$ cat src/rtl/alu_pkg.sv
// Shared opcodes, FSM state encoding, NZCV bit positions and the latched control payload for alu_seq.
package alu_pkg;

  localparam int unsigned OPW   = 3;
  localparam int unsigned FLAGW = 4;

  localparam logic [OPW-1:0] ALU_ADD  = 3'd0;
  localparam logic [OPW-1:0] ALU_SUB  = 3'd1;
  localparam logic [OPW-1:0] ALU_AND  = 3'd2;
  localparam logic [OPW-1:0] ALU_ORR  = 3'd3;
  localparam logic [OPW-1:0] ALU_EOR  = 3'd4;
  localparam logic [OPW-1:0] ALU_ADC  = 3'd5;
  localparam logic [OPW-1:0] ALU_MUL  = 3'd6;
  localparam logic [OPW-1:0] ALU_RSVD = 3'd7;

  localparam int unsigned FLAG_N = 3;
  localparam int unsigned FLAG_Z = 2;
  localparam int unsigned FLAG_C = 1;
  localparam int unsigned FLAG_V = 0;

  typedef enum logic [1:0] {
    S_IDLE = 2'd0,
    S_EXEC = 2'd1,
    S_MUL  = 2'd2
  } state_t;

  // Control captured at an accepted Start; carry_in is the stored C flag used by ADC.
  typedef struct packed {
    logic [OPW-1:0] op;
    logic           flag_write;
    logic           carry_in;
  } alu_ctrl_t;

  function automatic logic is_arith(input logic [OPW-1:0] op);
    return (op == ALU_ADD) || (op == ALU_SUB) || (op == ALU_ADC);
  endfunction

endpackage

$ cat src/rtl/alu_mul_seq.sv
// Iterative shift-add multiplier core: one multiplier bit per cycle, low WIDTH product bits.
// Optional ALU_MUL_EARLY_TERM_EN finishes as soon as no multiplier bits remain.
module alu_mul_seq #(
  parameter int unsigned WIDTH = 32,
  parameter int unsigned CNTW  = $clog2(WIDTH)
) (
  input  logic             clk,
  input  logic             reset,
  input  logic             load,
  input  logic [WIDTH-1:0] A,
  input  logic [WIDTH-1:0] B,
  output logic [WIDTH-1:0] product,
  output logic             last
);

  logic [WIDTH-1:0] acc;
  logic [WIDTH-1:0] mcand;
  logic [WIDTH-1:0] mplier;
  logic [CNTW-1:0]  cnt;
  logic             run;
  logic [WIDTH-1:0] addend;

  // product already includes this cycle's partial term so the top can capture it on the last edge
  always_comb begin
    addend  = mplier[0] ? mcand : '0;
    product = acc + addend;
`ifdef ALU_MUL_EARLY_TERM_EN
    last    = run && ((cnt == '0) || (mplier[WIDTH-1:1] == '0));
`else
    last    = run && (cnt == '0);
`endif
  end

  always_ff @(posedge clk) begin
    if (reset) begin
      acc    <= '0;
      mcand  <= '0;
      mplier <= '0;
      cnt    <= '0;
      run    <= 1'b0;
    end else if (load) begin
      acc    <= '0;
      mcand  <= A;
      mplier <= B;
      cnt    <= CNTW'(WIDTH - 1);
      run    <= 1'b1;
    end else if (run) begin
      acc    <= product;
      mcand  <= mcand << 1;
      mplier <= mplier >> 1;
      cnt    <= cnt - CNTW'(1);
      run    <= !last;
    end
  end

endmodule

$ cat src/rtl/alu_seq.sv
// Registered multi-cycle ALU with NZCV flag register and Start/Busy/Done handshake.
// Build option ALU_MUL_EARLY_TERM_EN (in alu_mul_seq) enables variable-latency MUL.
module alu_seq
  import alu_pkg::*;
#(
  parameter int unsigned WIDTH = 32,
  parameter int unsigned CNTW  = $clog2(WIDTH)
) (
  input  logic             clk,
  input  logic             reset,
  input  logic             Start,
  input  logic [2:0]       ALUControl,
  input  logic [WIDTH-1:0] SrcA,
  input  logic [WIDTH-1:0] SrcB,
  input  logic             FlagWrite,
  output logic             Busy,
  output logic             Done,
  output logic [WIDTH-1:0] ALUResult,
  output logic [3:0]       ALUFlags
);

  state_t           state, state_nx;
  alu_ctrl_t        ctrl_q, ctrl_nx;
  logic [WIDTH-1:0] a_q, a_nx;
  logic [WIDTH-1:0] b_q, b_nx;
  logic             busy_nx;
  logic             done_nx;
  logic [WIDTH-1:0] result_nx;
  logic [3:0]       flags_nx;

  logic             mul_load;
  logic             mul_last;
  logic [WIDTH-1:0] mul_product;

  logic [WIDTH-1:0] b_eff;
  logic             cin_eff;
  logic [WIDTH:0]   sum;
  logic [WIDTH-1:0] exec_result;
  logic [3:0]       exec_flags;

  alu_mul_seq #(
    .WIDTH (WIDTH),
    .CNTW  (CNTW)
  ) u_mul (
    .clk     (clk),
    .reset   (reset),
    .load    (mul_load),
    .A       (SrcA),
    .B       (SrcB),
    .product (mul_product),
    .last    (mul_last)
  );

  // Single-cycle datapath: SUB reuses the adder as A + ~B + 1
  always_comb begin
    b_eff   = (ctrl_q.op == ALU_SUB) ? ~b_q : b_q;
    cin_eff = 1'b0;
    if (ctrl_q.op == ALU_SUB)      cin_eff = 1'b1;
    else if (ctrl_q.op == ALU_ADC) cin_eff = ctrl_q.carry_in;
    sum = {1'b0, a_q} + {1'b0, b_eff} + (WIDTH+1)'(cin_eff);

    case (ctrl_q.op)
      ALU_ADD, ALU_SUB, ALU_ADC: exec_result = sum[WIDTH-1:0];
      ALU_AND:                   exec_result = a_q & b_q;
      ALU_ORR:                   exec_result = a_q | b_q;
      ALU_EOR:                   exec_result = a_q ^ b_q;
      default:                   exec_result = '0;
    endcase

    exec_flags         = ALUFlags;
    exec_flags[FLAG_N] = exec_result[WIDTH-1];
    exec_flags[FLAG_Z] = (exec_result == '0);
    if (is_arith(ctrl_q.op)) begin
      exec_flags[FLAG_C] = sum[WIDTH];
      exec_flags[FLAG_V] = (a_q[WIDTH-1] == b_eff[WIDTH-1]) &&
                           (exec_result[WIDTH-1] != a_q[WIDTH-1]);
    end else if (ctrl_q.op == ALU_RSVD) begin
      exec_flags = 4'b0100;
    end
  end

  // Next-state and output logic; Busy stays high through the Done cycle so no Start lands there
  always_comb begin
    state_nx  = state;
    ctrl_nx   = ctrl_q;
    a_nx      = a_q;
    b_nx      = b_q;
    busy_nx   = Busy;
    done_nx   = 1'b0;
    result_nx = ALUResult;
    flags_nx  = ALUFlags;
    mul_load  = 1'b0;

    case (state)
      S_IDLE: begin
        if (Busy) begin
          busy_nx = 1'b0;
        end else if (Start) begin
          ctrl_nx.op         = ALUControl;
          ctrl_nx.flag_write = FlagWrite;
          ctrl_nx.carry_in   = ALUFlags[FLAG_C];
          a_nx               = SrcA;
          b_nx               = SrcB;
          busy_nx            = 1'b1;
          if (ALUControl == ALU_MUL) begin
            mul_load = 1'b1;
            state_nx = S_MUL;
          end else begin
            state_nx = S_EXEC;
          end
        end
      end
      S_EXEC: begin
        result_nx = exec_result;
        if (ctrl_q.flag_write) flags_nx = exec_flags;
        done_nx   = 1'b1;
        state_nx  = S_IDLE;
      end
      S_MUL: begin
        if (mul_last) begin
          result_nx = mul_product;
          if (ctrl_q.flag_write) begin
            flags_nx[FLAG_N] = mul_product[WIDTH-1];
            flags_nx[FLAG_Z] = (mul_product == '0);
          end
          done_nx  = 1'b1;
          state_nx = S_IDLE;
        end
      end
      default: begin
        busy_nx  = 1'b0;
        state_nx = S_IDLE;
      end
    endcase
  end

  always_ff @(posedge clk) begin
    if (reset) begin
      state     <= S_IDLE;
      ctrl_q    <= '0;
      a_q       <= '0;
      b_q       <= '0;
      Busy      <= 1'b0;
      Done      <= 1'b0;
      ALUResult <= '0;
      ALUFlags  <= '0;
    end else begin
      state     <= state_nx;
      ctrl_q    <= ctrl_nx;
      a_q       <= a_nx;
      b_q       <= b_nx;
      Busy      <= busy_nx;
      Done      <= done_nx;
      ALUResult <= result_nx;
      ALUFlags  <= flags_nx;
    end
  end

endmodule

$ cat config.mk
export PLATFORM = ihp-sg13g2
export DESIGN_NAME = alu_seq
export DESIGN_NICKNAME = d
export VERILOG_FILES = /design/src/rtl/alu_pkg.sv /design/src/rtl/alu_mul_seq.sv /design/src/rtl/alu_seq.sv
export SDC_FILE = /design/constraint.sdc
export NUM_CORES = 1
export LEC_CHECK = 0
export ABC_AREA = 1
export BUFFER_PORTS_ARGS = -buffer_cell sg13g2_buf_4
export CAP_MARGIN = 40
export CORE_UTILIZATION = 30
export CTS_BUF_LIST = sg13g2_buf_16
export CTS_CLUSTER_DIAMETER = 80
export DETAILED_ROUTE_END_ITERATION = 12
export HOLD_SLACK_MARGIN = 0.08
export PLACE_DENSITY = 0.45
export RECOVER_POWER = 50
export SLEW_MARGIN = 20
export SYNTH_ARGS = -nofsm -noshare
export SYNTH_HDL_FRONTEND = slang
export SYNTH_SLANG_ARGS = --single-unit
$ cat constraint.sdc
create_clock -name clk -period 7.1 [get_ports clk]
set_clock_uncertainty 0.15 [all_clocks]
set_input_delay 1.42 -clock clk [delete_from_list [all_inputs] [get_ports clk]]
set_output_delay 1.42 -clock clk [all_outputs]
set_load 0.1 [all_outputs]
Word-level counts from Yosys, hierarchy flattened
Index checks and enable logic that the tools add are counted.
{ "word_totals": {"input_bits": 71, "elab_cells": 98, "output_inout_bits": 38, "reg_bits": 211} }
{ "op_classes": {"n_mux": 36, "eq_ne": 16, "bitwise_logic": 5, "n_addsub": 4, "n_reduce_logical": 21} }
{ "ops": {"columns": ["operator", "count"], "rows": [
  ["$mux W32", 7],
  ["$pmux W32 S4", 1],
  ["$logic_not A32 Y1", 2],
  ["$pmux W32 S2", 1],
  ["$add A32 B32 Y33", 1],
  ["$add A33 B1 Y33", 1],
  ["$add A32 B32 Y32", 1],
  ["$and A32 B32 Y32", 1],
  ["$not A32 Y32", 1],
  ["$or A32 B32 Y32", 1],
  ["$xor A32 B32 Y32", 1],
  ["$mux W2", 8],
  ["$eq A3 B3 Y1 const B", 4],
  ["$mux W1", 11],
  ["$mux W5", 2],
  ["$reduce_and A3 Y1", 3],
  ["$mux W4", 2],
  ["$ne A2 B2 Y1 const B", 4],
  ["$pmux W2 S2", 2],
  ["$eq A3 B2 Y1 const B", 2],
  ["$reduce_bool A2 Y1", 3],
  ["$logic_not A5 Y1", 1],
  ["$sub A5 B1 Y5 const B", 1],
  ["$pmux W1 S2", 2],
  ["16 further kinds", 19]
]} }

Logic depth before layout (Yosys ltp)
Gate-level depths: netlist of run 1.
{ "depth": {"ltp_word": 10, "depth_mapped": 43, "ltp_nobuf": 41} }

By module
Synthesis of run 1 repeated with hierarchy kept, for this count alone.
{ "unflattened": {"cells_unflattened": 1961, "hier_area_um2": 25167.2} }
{ "modules_own_cells": {"columns": ["module", "cells_each", "seq_area_each_um2", "area_each_um2", "instances"], "rows": [
  ["alu_seq", 1184, 5339.8, 14214.7, 1],
  ["alu_mul_seq", 777, 4996.9, 10952.6, 1]
]} }

Worst setup path before layout of run 1
No wires, ideal clock.
{ "synth_timing": {"kind": "reg-to-reg", "start": "register ctrl_q[2] in the netlist's numbering", "end": "register ALUFlags[2]", "path_buffers": 2, "path_slack_ns": 3.908, "setup_ns": 0.118, "arrival_time_ns": 2.924, "synth_period_minus_slack_ns": 3.192, "path_stages_with_launch": 41, "required_time_ns": 6.832, "path_cell_list": "dfrbpq_1 > buf_16 > inv_8 > nor3_2 > buf_4 > xnor2_1 > xnor2_1 > o21ai_1 > nand2_2 > nand2_2 > nand3_1 > nand2_2 > nand2_2 > nand2_2 > nand3_1 > nand2_2 > nand3_1 > nand2_2 > (+5 left out) > nand2_2 > nand3_1 > nand2_2 > nand3_1 > nand2_2 > nand3_1 > nand2_2 > nand2_2 > nand2_2 > nand2_1 > nor2b_1 > nor2b_2 > nand2_1 > nor2_2 > nand3_1 > nand2_2 > nor2b_2 > nor2b_2"} }
{ "synth_via": {"elab_chain_len": 10, "elab_cells_between_ends": 21, "classes_between": "2 x add/sub; 6 x eq/ne; 8 x mux; 5 x reduce/logical"} }
{ "synth_lines": {"columns": ["item", "line", "source"], "rows": [
  ["start: declaration", "alu_seq.sv:23", "alu_ctrl_t ctrl_q, ctrl_nx;"],
  ["start signal: assignment", "alu_seq.sv:149", "ctrl_q <= ctrl_nx;"],
  ["$eq A3 B1 Y1 or $eq A3 B3 Y1 (tied branches)", null, null],
  ["$mux W32 or $mux W1 (tied branches)", "alu_seq.sv:56, alu_seq.sv:59", null],
  ["$add A32 B32 Y33 or $mux W1 (tied branches)", "alu_seq.sv:60, alu_seq.sv:58", null],
  ["$add A33 B1 Y33", "alu_seq.sv:60", "sum = {1'b0, a_q} + {1'b0, b_eff} + (WIDTH+1)'(cin_eff);"],
  ["$pmux W32 S4", "alu_seq.sv:62", "case (ctrl_q.op)"],
  ["$logic_not A32 Y1", "alu_seq.sv:72", "exec_flags[FLAG_Z] = (exec_result == '0);"],
  ["$mux W4", "alu_seq.sv:77", "end else if (ctrl_q.op == ALU_RSVD) begin"],
  ["$mux W2 (*)", "alu_seq.sv:73", "if (is_arith(ctrl_q.op)) begin"],
  ["$mux W4 (*)", "alu_seq.sv:115", "if (ctrl_q.flag_write) flags_nx = exec_flags;"],
  ["$pmux W2 S2 (*)", "alu_seq.sv:94", "case (state)"],
  ["end signal: assignment", "alu_seq.sv:155", "ALUFlags <= flags_nx;"],
  ["end: declaration", "alu_seq.sv:19", "output logic [3:0] ALUFlags"]
]} }
Every way passes the cells marked *; elsewhere a longest branch is shown, timed or not. The select of a mux whose other input is x is not followed.
A chain may end at the register's enable or synchronous reset.

Worst setup path in the final report of run 1
Ends and elaborated chain as after synthesis.

==> results of run 1 <==
==> final cells by class <==
| class | instances | area (um2) | share of cell area, % |
|---|---|---|---|
| Inverter | 273 | 1530 | 4.98 |
| Timing Repair Buffer | 257 | 2370 | 7.70 |
| Multi-Input combinational cell | 1410 | 12900 | 41.8 |
| Clock buffer | 45 | 2040 | 6.64 |
| Clock inverter | 8 | 61.7 | 0.201 |
| Sequential cell | 211 | 10300 | 33.6 |
| Tie cell | 211 | 1530 | 4.98 |
==> Yosys cell counts, drive strengths merged <==
cell	n	area share (%)
nand2b	32	1.2
xnor2	49	2.7
inv	273	5.9
a21oi	248	8.7
nand4	6	0.25
nand3	86	3.0
nor4	3	0.13
nor3	44	1.6
nor2b	48	1.8
nor2	158	4.5
dfrbpq	211	40
nand2	357	11
tiehi	1	0.028
and2	17	0.59
xor2	4	0.22
o21ai	241	8.4
buf	123	4.9
a21o	39	1.9
a221oi	31	1.7
a22oi	38	1.6
nand3b	3	0.15
and3	6	0.29
==> metrics by stage <==
step	utilization [%]	power (uW)	hold slack (ps)
floorplan	-	2050	118
global placement	33.8	2200	138
detailed placement	33.8	2200	148
CTS	36.2	3570	156
global route	35.9	3670	170
finish	35.9	3540	151
==> flip-flops by register name (all words and copies together) (netlist names), 5 cells and up <==
signal and flops:
a_q 32, ctrl_q 5, b_q 32, u_mul.mplier 32, u_mul.acc 32, u_mul.mcand 32
u_mul.cnt 5, ALUResult 32
==> logic make-up (layout without fill, tap and decap cells) <==
group | count (synthesis) | count (layout)
buf+inv | 396 | 583
xor+xnor | 53 | 53
other cells | 1 | 211
simple gates | 760 | 760
compound gates | 597 | 597
flops | 211 | 211
==> metal layers <==
layer	GRT usage, %	vias to the layer above
Metal1	-	7353
Metal4	0	0
Metal5	0	-
Metal3	13.5	162
Metal2	18.2	6085
==> path summary, 6_finish.rpt <==
path	cells past startpoint	startpoint	slack, ps	end
min	2	u_mul.mplier[9]	150	u_mul.mplier[9]
max	39	ctrl_q[2]	2990	ALUFlags[2]
min reg2reg	2	u_mul.mplier[9]	150	u_mul.mplier[9]
max reg2reg	39	ctrl_q[2]	2990	ALUFlags[2]
==> critical path: cells and delay by family, from the launching register on <==
| kind | cells | cell delay (ps) |
|---|---|---|
| buffers and inverters | 4 | 450 |
| xor gates and xnor gates | 1 | 140 |
| and+or+nand+nor | 34 | 2970 |
| DFF | 1 | 270 |
==> power by group <==
part	switching, uW	internal, uW
clock network	430	928
logic	321	140
registers	27.5	1690
total	779	2760
==> impl_metrics.toml, run 1 <==
[detailed_routing]
drt_iter0_drc = 714
wire_per_inst_um = 27.0
dr.max_layer_used = "Metal4"
viasPerCell = 5.63
ant_nets = 0
vias = 13600
dr_wl_metal3_um = 31100
dr.pass1.iters = 4
wl_metal2_um = 33100
drc = 0
wl_metal4_um = 1070
wl_um = 65300

[clocking]
ctsRootBufferMaster = "buf_16"
cts_tree = "built"
numCtsBuffers = 41
cts_sinks = 211
cts_setup_buffers = 0
cts_hold_buf = 0
cts_buffer_depth = 3
cts.clk_slew.worst_paths_ps = 20
htree_levels = 3
ctsResizeCount = 0
clk_latency_ps = 270

[timing]
max_freq_mhz = 243
period_share_pct = 57.9
rsz0062_at_grt = "no"
setup_viol = 0
drv_slew = 0
hold_viol_final = 0
max_slew.worst_pin.slew_ps = 475
slew_headroom_pct = 81.1
drv_fanout = 0
tns_ps = 0
period_needed_ps = 4110
timing.final.ws_setup_ps = 2990

[global_routing]
grt_usage_pct = 7.84
grt_pass1_wl_um = 97600
grt_pass1_vias = 13900
overflow = 0
antenna_found_initial = 0
grt_start_max_net_pins = 9

[power_and_ir_drop]
power_density_nw_per_um2 = 115
leakage_uw = 3.54
ir_worst_vdd_mv = 4.29

[floorplan]
die_area_um2 = 109000
initial_core_util_pct = 30.4
die_w_um = 330
tap_cells = 0
die_y_um = 330
core-area_um2 = 85600
boundaryPins = 109
row_count = 77

[synth]
avgSynthCellArea_um2 = 12.9
yosys.area_share.simple_pct = 24.1
synth_mux_area_share_pct = 0
synth_comb_area_leader = "simple AND/OR/NAND/NOR gates"
synth-seq-cells = 211
yosysUniqueCellTypes = 35
synthXorXnorAreaFrac_pct = 2.95
synth_warnings = 1
syn_area_um2 = 26000
synth-compound-area-share_pct = 22.4
postSynthCellCount = 2018
yosysSeqAreaShare_pct = 39.7

[worst_setup_path]
crit_slowest_cell = "nor3_1"
crit_top_cell = "nand2_2"
crit_type = "reg -> reg"
worst_path_largest_cell_delay_ps = 370
start_kind = "flip-flop"
path_max_fanout = 8
critPathRequiredTime_ps = 7100
arrival_ps = 4110
crit_path_end_kind = "flip-flop"

[final_layout]
num_antenna_cells = 0
final_nets = 2476
fillerInstances = 5764
final_common_cell = "nand2_1"
final_cells = 2415
syn_to_final_growth_pct = 18.0
fin_area_um2 = 30700
layout_common_cells = "nand2_1 (304), inv_1 (262), a21oi_1 (243)"
drive_gt1_share_pct = 8.49

[outcome]
status = "finished, final reports clean"

[placed_design]
place_hpwl_um = 54400
dpl_worst_slack_ps = 3220
port_buffers = 108
postPlaceCellArea_um2 = 28900
placed_cells = 2362
gp_congestion = 0.471

[min_path]
hp-class = "reg -> reg"

[flow_run]
cap_violations = 0
No activity file was read; power rests on OpenSTA's default activity.
==> run 2, diff against run 1 <==
PLACE_DENSITY = 0.47   (was 0.45)
clock period = 3.5 ns   (was 7.1 ns; I/O delays follow)
==> impl_metrics.toml, run 2 (same netlist as run 1, synthesis figures left out) <==
[outcome]
status = "complete, but fails checks"
failed_checks = "negative setup slack"

[timing]
max_freq_mhz = 286
tns_ps = -4.21
slew_headroom_pct = 78.7
rsz0062_at_grt = "yes"
drv_slew = 0
max_slew.worst_pin.slew_ps = 533
setup_viol = 2
timing.final.ws_setup_ps = -2.59
period_share_pct = 100
drv_fanout = 0
period_needed_ps = 3500
hold_viol_final = 0

[detailed_routing]
drt_iter0_drc = 583
dr.pass1.iters = 4
viasPerCell = 5.54
vias = 14100
ant_nets = 0
wl_um = 66600
drc = 0
wire_per_inst_um = 26.2

[power_and_ir_drop]
power_density_nw_per_um2 = 225
leakage_uw = 3.48
report.power.total_uw = 7130
ir_worst_vdd_mv = 9.87

[floorplan]
boundaryPins = 109
row_count = 77
die_area_um2 = 109000
core-area_um2 = 85600
die_y_um = 330
die_w_um = 330
tap_cells = 0
initial_core_util_pct = 30.4

[placed_design]
gp_congestion = 0.475
place_hpwl_um = 55200
port_buffers = 108
postPlaceCellArea_um2 = 29700

[global_routing]
grt_use_metal3_pct = 14.1
grt_pass1_vias = 14500
antenna_found_initial = 0
grt_pass1_wl_um = 99800
grt_use_metal4_pct = 0.0663
grt_usage_pct = 7.95
top_usage_layer = "Metal2"
metal2_usage_pct = 18.0
grt_start_max_net_pins = 9
overflow = 0

[clocking]
cts_sinks = 211
cts_hold_buf = 0
cts_buffer_depth = 3
cts.clk_slew.worst_paths_ps = 20
clk_latency_ps = 270
ctsRootBufferMaster = "buf_16"
cts_tree = "built"
htree_levels = 3
numCtsBuffers = 39

[final_layout]
num_antenna_cells = 0
final_nets = 2597
layout_common_cells = "buf_1 (301), nand2_1 (285), inv_1 (263)"
fin_util_pct = 37.0
fillerInstances = 5730
syn_to_final_growth_pct = 21.8
multi_input_area_um2 = 13000
final_common_cell = "buf_1"
fin_area_um2 = 31700
drive_gt1_share_pct = 9.93
regArea_um2 = 10300

[worst_setup_path]
worst_path_largest_cell_delay_ps = 210
critPathRequiredTime_ps = 3480
arrival_ps = 3480
start_kind = "flip-flop"
crit_path_end_kind = "flip-flop"
crit_slowest_cell = "dfrbpq_2"
path_max_fanout = 4
crit_type = "reg -> reg"
crit_top_cell = "nand2_2"

[min_path]
hp-class = "reg -> reg"

[flow_run]
cap_violations = 0
-- run 2: changes by cell type in the layout (fill, tap and decap cells not counted), sizes merged --
| cell | change |
|---|---|
| buf | +121 |
| dlygate4sd2 | -1 |
| inv | +3 |
-- run 2: path summary, 6_finish.rpt --
kind	slack, ps	to	depth (start not counted)	start
setup / recovery	-3	ALUFlags[0]	35	ctrl_q[2]
hold / removal	150	ctrl_q[0]	2	ctrl_q[0]
setup reg to reg	-3	ALUFlags[0]	35	ctrl_q[2]
hold reg to reg	150	ctrl_q[0]	2	ctrl_q[0]
-- run 2: metrics by stage --
stage | setup WS (ps) | cells | hold WS (ps)
floorplan | 308 | 2228 | 118
global placement | -40.2 | 2462 | 143
detailed placement | -66.7 | 2462 | 149
CTS | 0.0437 | 2517 | 150
global route | -313 | 2538 | 167
finish | -2.59 | 2538 | 146
-- run 2: critical path, delay by kind of cell, from the launching register on --
| family | cells | cell delay (ps) |
|---|---|---|
| AND/OR/NAND/NOR | 30 | 2420 |
| AO/OA/AOI/OAI | 2 | 280 |
| XOR/XNOR | 2 | 270 |
| flip-flops | 1 | 210 |
| buffers and inverters | 1 | 30 |
-- run 2: per-layer routing --
layer,share of wire [%],vias to the layer above,wire length [um]
Metal5,0.015,-,10
Metal1,-,7598,-
Metal2,50,6295,33500
Metal4,1.6,4,1060
Metal3,48,165,32000
-- run 2: final cells by class --
type	count	share of cell area (%)
Sequential cell	211	32.6
Inverter	273	4.83
Timing Repair Buffer	380	10.4
Clock inverter	11	0.275
Tie cell	211	4.83
Multi-Input combinational cell	1410	41.0
Clock buffer	42	6.01
-- run 2: report_power, final --
group          internal, uW  switching (uW)
registers              3430            55.8
clock network          1760             878
logic                   321             678
total                  5510            1610
-- run 2: timing repair --
action | 4_1_cts | 5_1_grt
pin swaps | 3 | 20
resized for setup | 9 | 29
setup buffers | 2 | 22
setup endpoints to repair | 3 | 16
==> run 3, diff against run 2 <==
PLACE_DENSITY = unset   (was 0.47)
==> impl_metrics.toml, run 3 (same netlist as run 1, synthesis figures left out) <==
[final_layout]
final_cells = 2539
fin_util_pct = 37.1
fin_area_um2 = 31800
layout_common_cells = "buf_1 (307), nand2_1 (279), inv_1 (257)"
final_nets = 2604
syn_to_final_growth_pct = 22.1
drive_gt1_share_pct = 10.1
regArea_um2 = 10300
num_antenna_cells = 0
multi_input_area_um2 = 13000
final_common_cell = "buf_1"
fillerInstances = 5601

[clocking]
cts.clk_slew.worst_paths_ps = 30
cts_hold_buf = 0
numCtsBuffers = 38
ctsRootBufferMaster = "buf_16"
clk_latency_ps = 260
cts_tree = "built"
cts_buffer_depth = 3
cts_sinks = 211
htree_levels = 3

[detailed_routing]
wire_per_inst_um = 25.1
drc = 0
dr_wl_metal3_um = 27900
vias = 14700
drt_iter0_drc = 945
ant_nets = 0
dr.pass1.iters = 5
viasPerCell = 5.79
dr.max_layer_used = "Metal5"
wl_metal4_um = 3240
wl_metal2_um = 32600
wl_um = 63800

[power_and_ir_drop]
power_density_nw_per_um2 = 224
report.power.total_uw = 7130
ir_worst_vdd_mv = 8.65
leakage_uw = 3.51

[floorplan]
tap_cells = 0
die_w_um = 330
die_y_um = 330
initial_core_util_pct = 30.4
core-area_um2 = 85600
boundaryPins = 109
die_area_um2 = 109000
row_count = 77

[global_routing]
overflow = 0
grt_pass1_wl_um = 96100
grt_usage_pct = 7.55
grt_pass1_vias = 14200
antenna_found_initial = 0
grt_start_max_net_pins = 9

[worst_setup_path]
crit_type = "reg -> reg"
path_max_fanout = 3
start_kind = "flip-flop"
worst_path_largest_cell_delay_ps = 210
crit_path_end_kind = "flip-flop"
arrival_ps = 3580
critPathRequiredTime_ps = 3490
crit_slowest_cell = "dfrbpq_2"
crit_top_cell = "nand2_2"

[placed_design]
gp_congestion = 0.488
postPlaceCellArea_um2 = 29600
port_buffers = 108
placed_cells = 2447
dpl_worst_slack_ps = -103
place_hpwl_um = 52300

[outcome]
status = "complete, but fails checks"
failed_checks = "negative setup slack"

[timing]
drv_fanout = 0
hold_viol_final = 0
max_freq_mhz = 279
period_needed_ps = 3590
rsz0062_at_grt = "yes"
setup_viol = 2
slew_headroom_pct = 80.5
period_share_pct = 102
max_slew.worst_pin.slew_ps = 489
drv_slew = 0
timing.final.ws_setup_ps = -85.2

[flow_run]
cap_violations = 0

[min_path]
hp-class = "reg -> reg"
==> run 3: cell count changes in the layout (fill, tap and decap cells not counted), sizes merged <==
cell / delta
buf: +8
inv: -8
dlygate4sd2: +1
==> run 3: stage by stage <==
step                      setup TNS [ps]  hold WS [ps]
after floorplan                        0           118
final                               -119           152
after global routing               -3630           164
after global placement             -49.8           143
after detailed placement            -195           146
after CTS                              0           154
==> run 3: where the power goes <==
part / switching, uW / internal (uW) / total (uW)
clock network: 839 / 1790 / 2640
registers: 55.3 / 3430 / 3480
logic: 678 / 331 / 1010
==> run 3: critical path: cells and delay by family (launching register included) <==
| family | cells | cell delay [ps] |
|---|---|---|
| AOI/OAI and AO/OA | 2 | 280 |
| buffers and inverters | 2 | 130 |
| and+or+nand+nor | 32 | 2440 |
| DFF | 1 | 210 |
| xor gates and xnor gates | 2 | 270 |
==> run 3: per-layer routing <==
| metal | vias to the layer above | track usage (%) |
|---|---|---|
| Metal2 | 6565 | 18.5 |
| Metal4 | 2 | 0.300 |
| Metal5 | - | 0 |
| Metal3 | 507 | 12.0 |
| Metal1 | 7630 | - |
==> run 3: final timing paths <==
kind	start	cells after the start	endpoint	slack, ps
worst max-delay path	ctrl_q[2]	38	ALUFlags[2]	-90
worst min-delay path	u_mul.mplier[9]	2	u_mul.mplier[9]	150
worst max register to register	ctrl_q[2]	38	ALUFlags[2]	-90
worst min register to register	u_mul.mplier[9]	2	u_mul.mplier[9]	150
==> run 3: area by class of cell <==
class | count | share of cell area [%]
tie | 211 | 4.81
sequential | 211 | 32.5
inverter | 273 | 4.82
clock buffer | 43 | 6.13
multi-input combinational | 1410 | 40.9
clock inverter | 3 | 0.103
timing repair buffer | 388 | 10.7
==> run 3: what timing repair did <==
action	CTS	global route
setup buffers	20	30
setup endpoints to repair	4	18
gates resized for setup	12	37
pin swaps	12	28
hold endpoints to repair	0	0
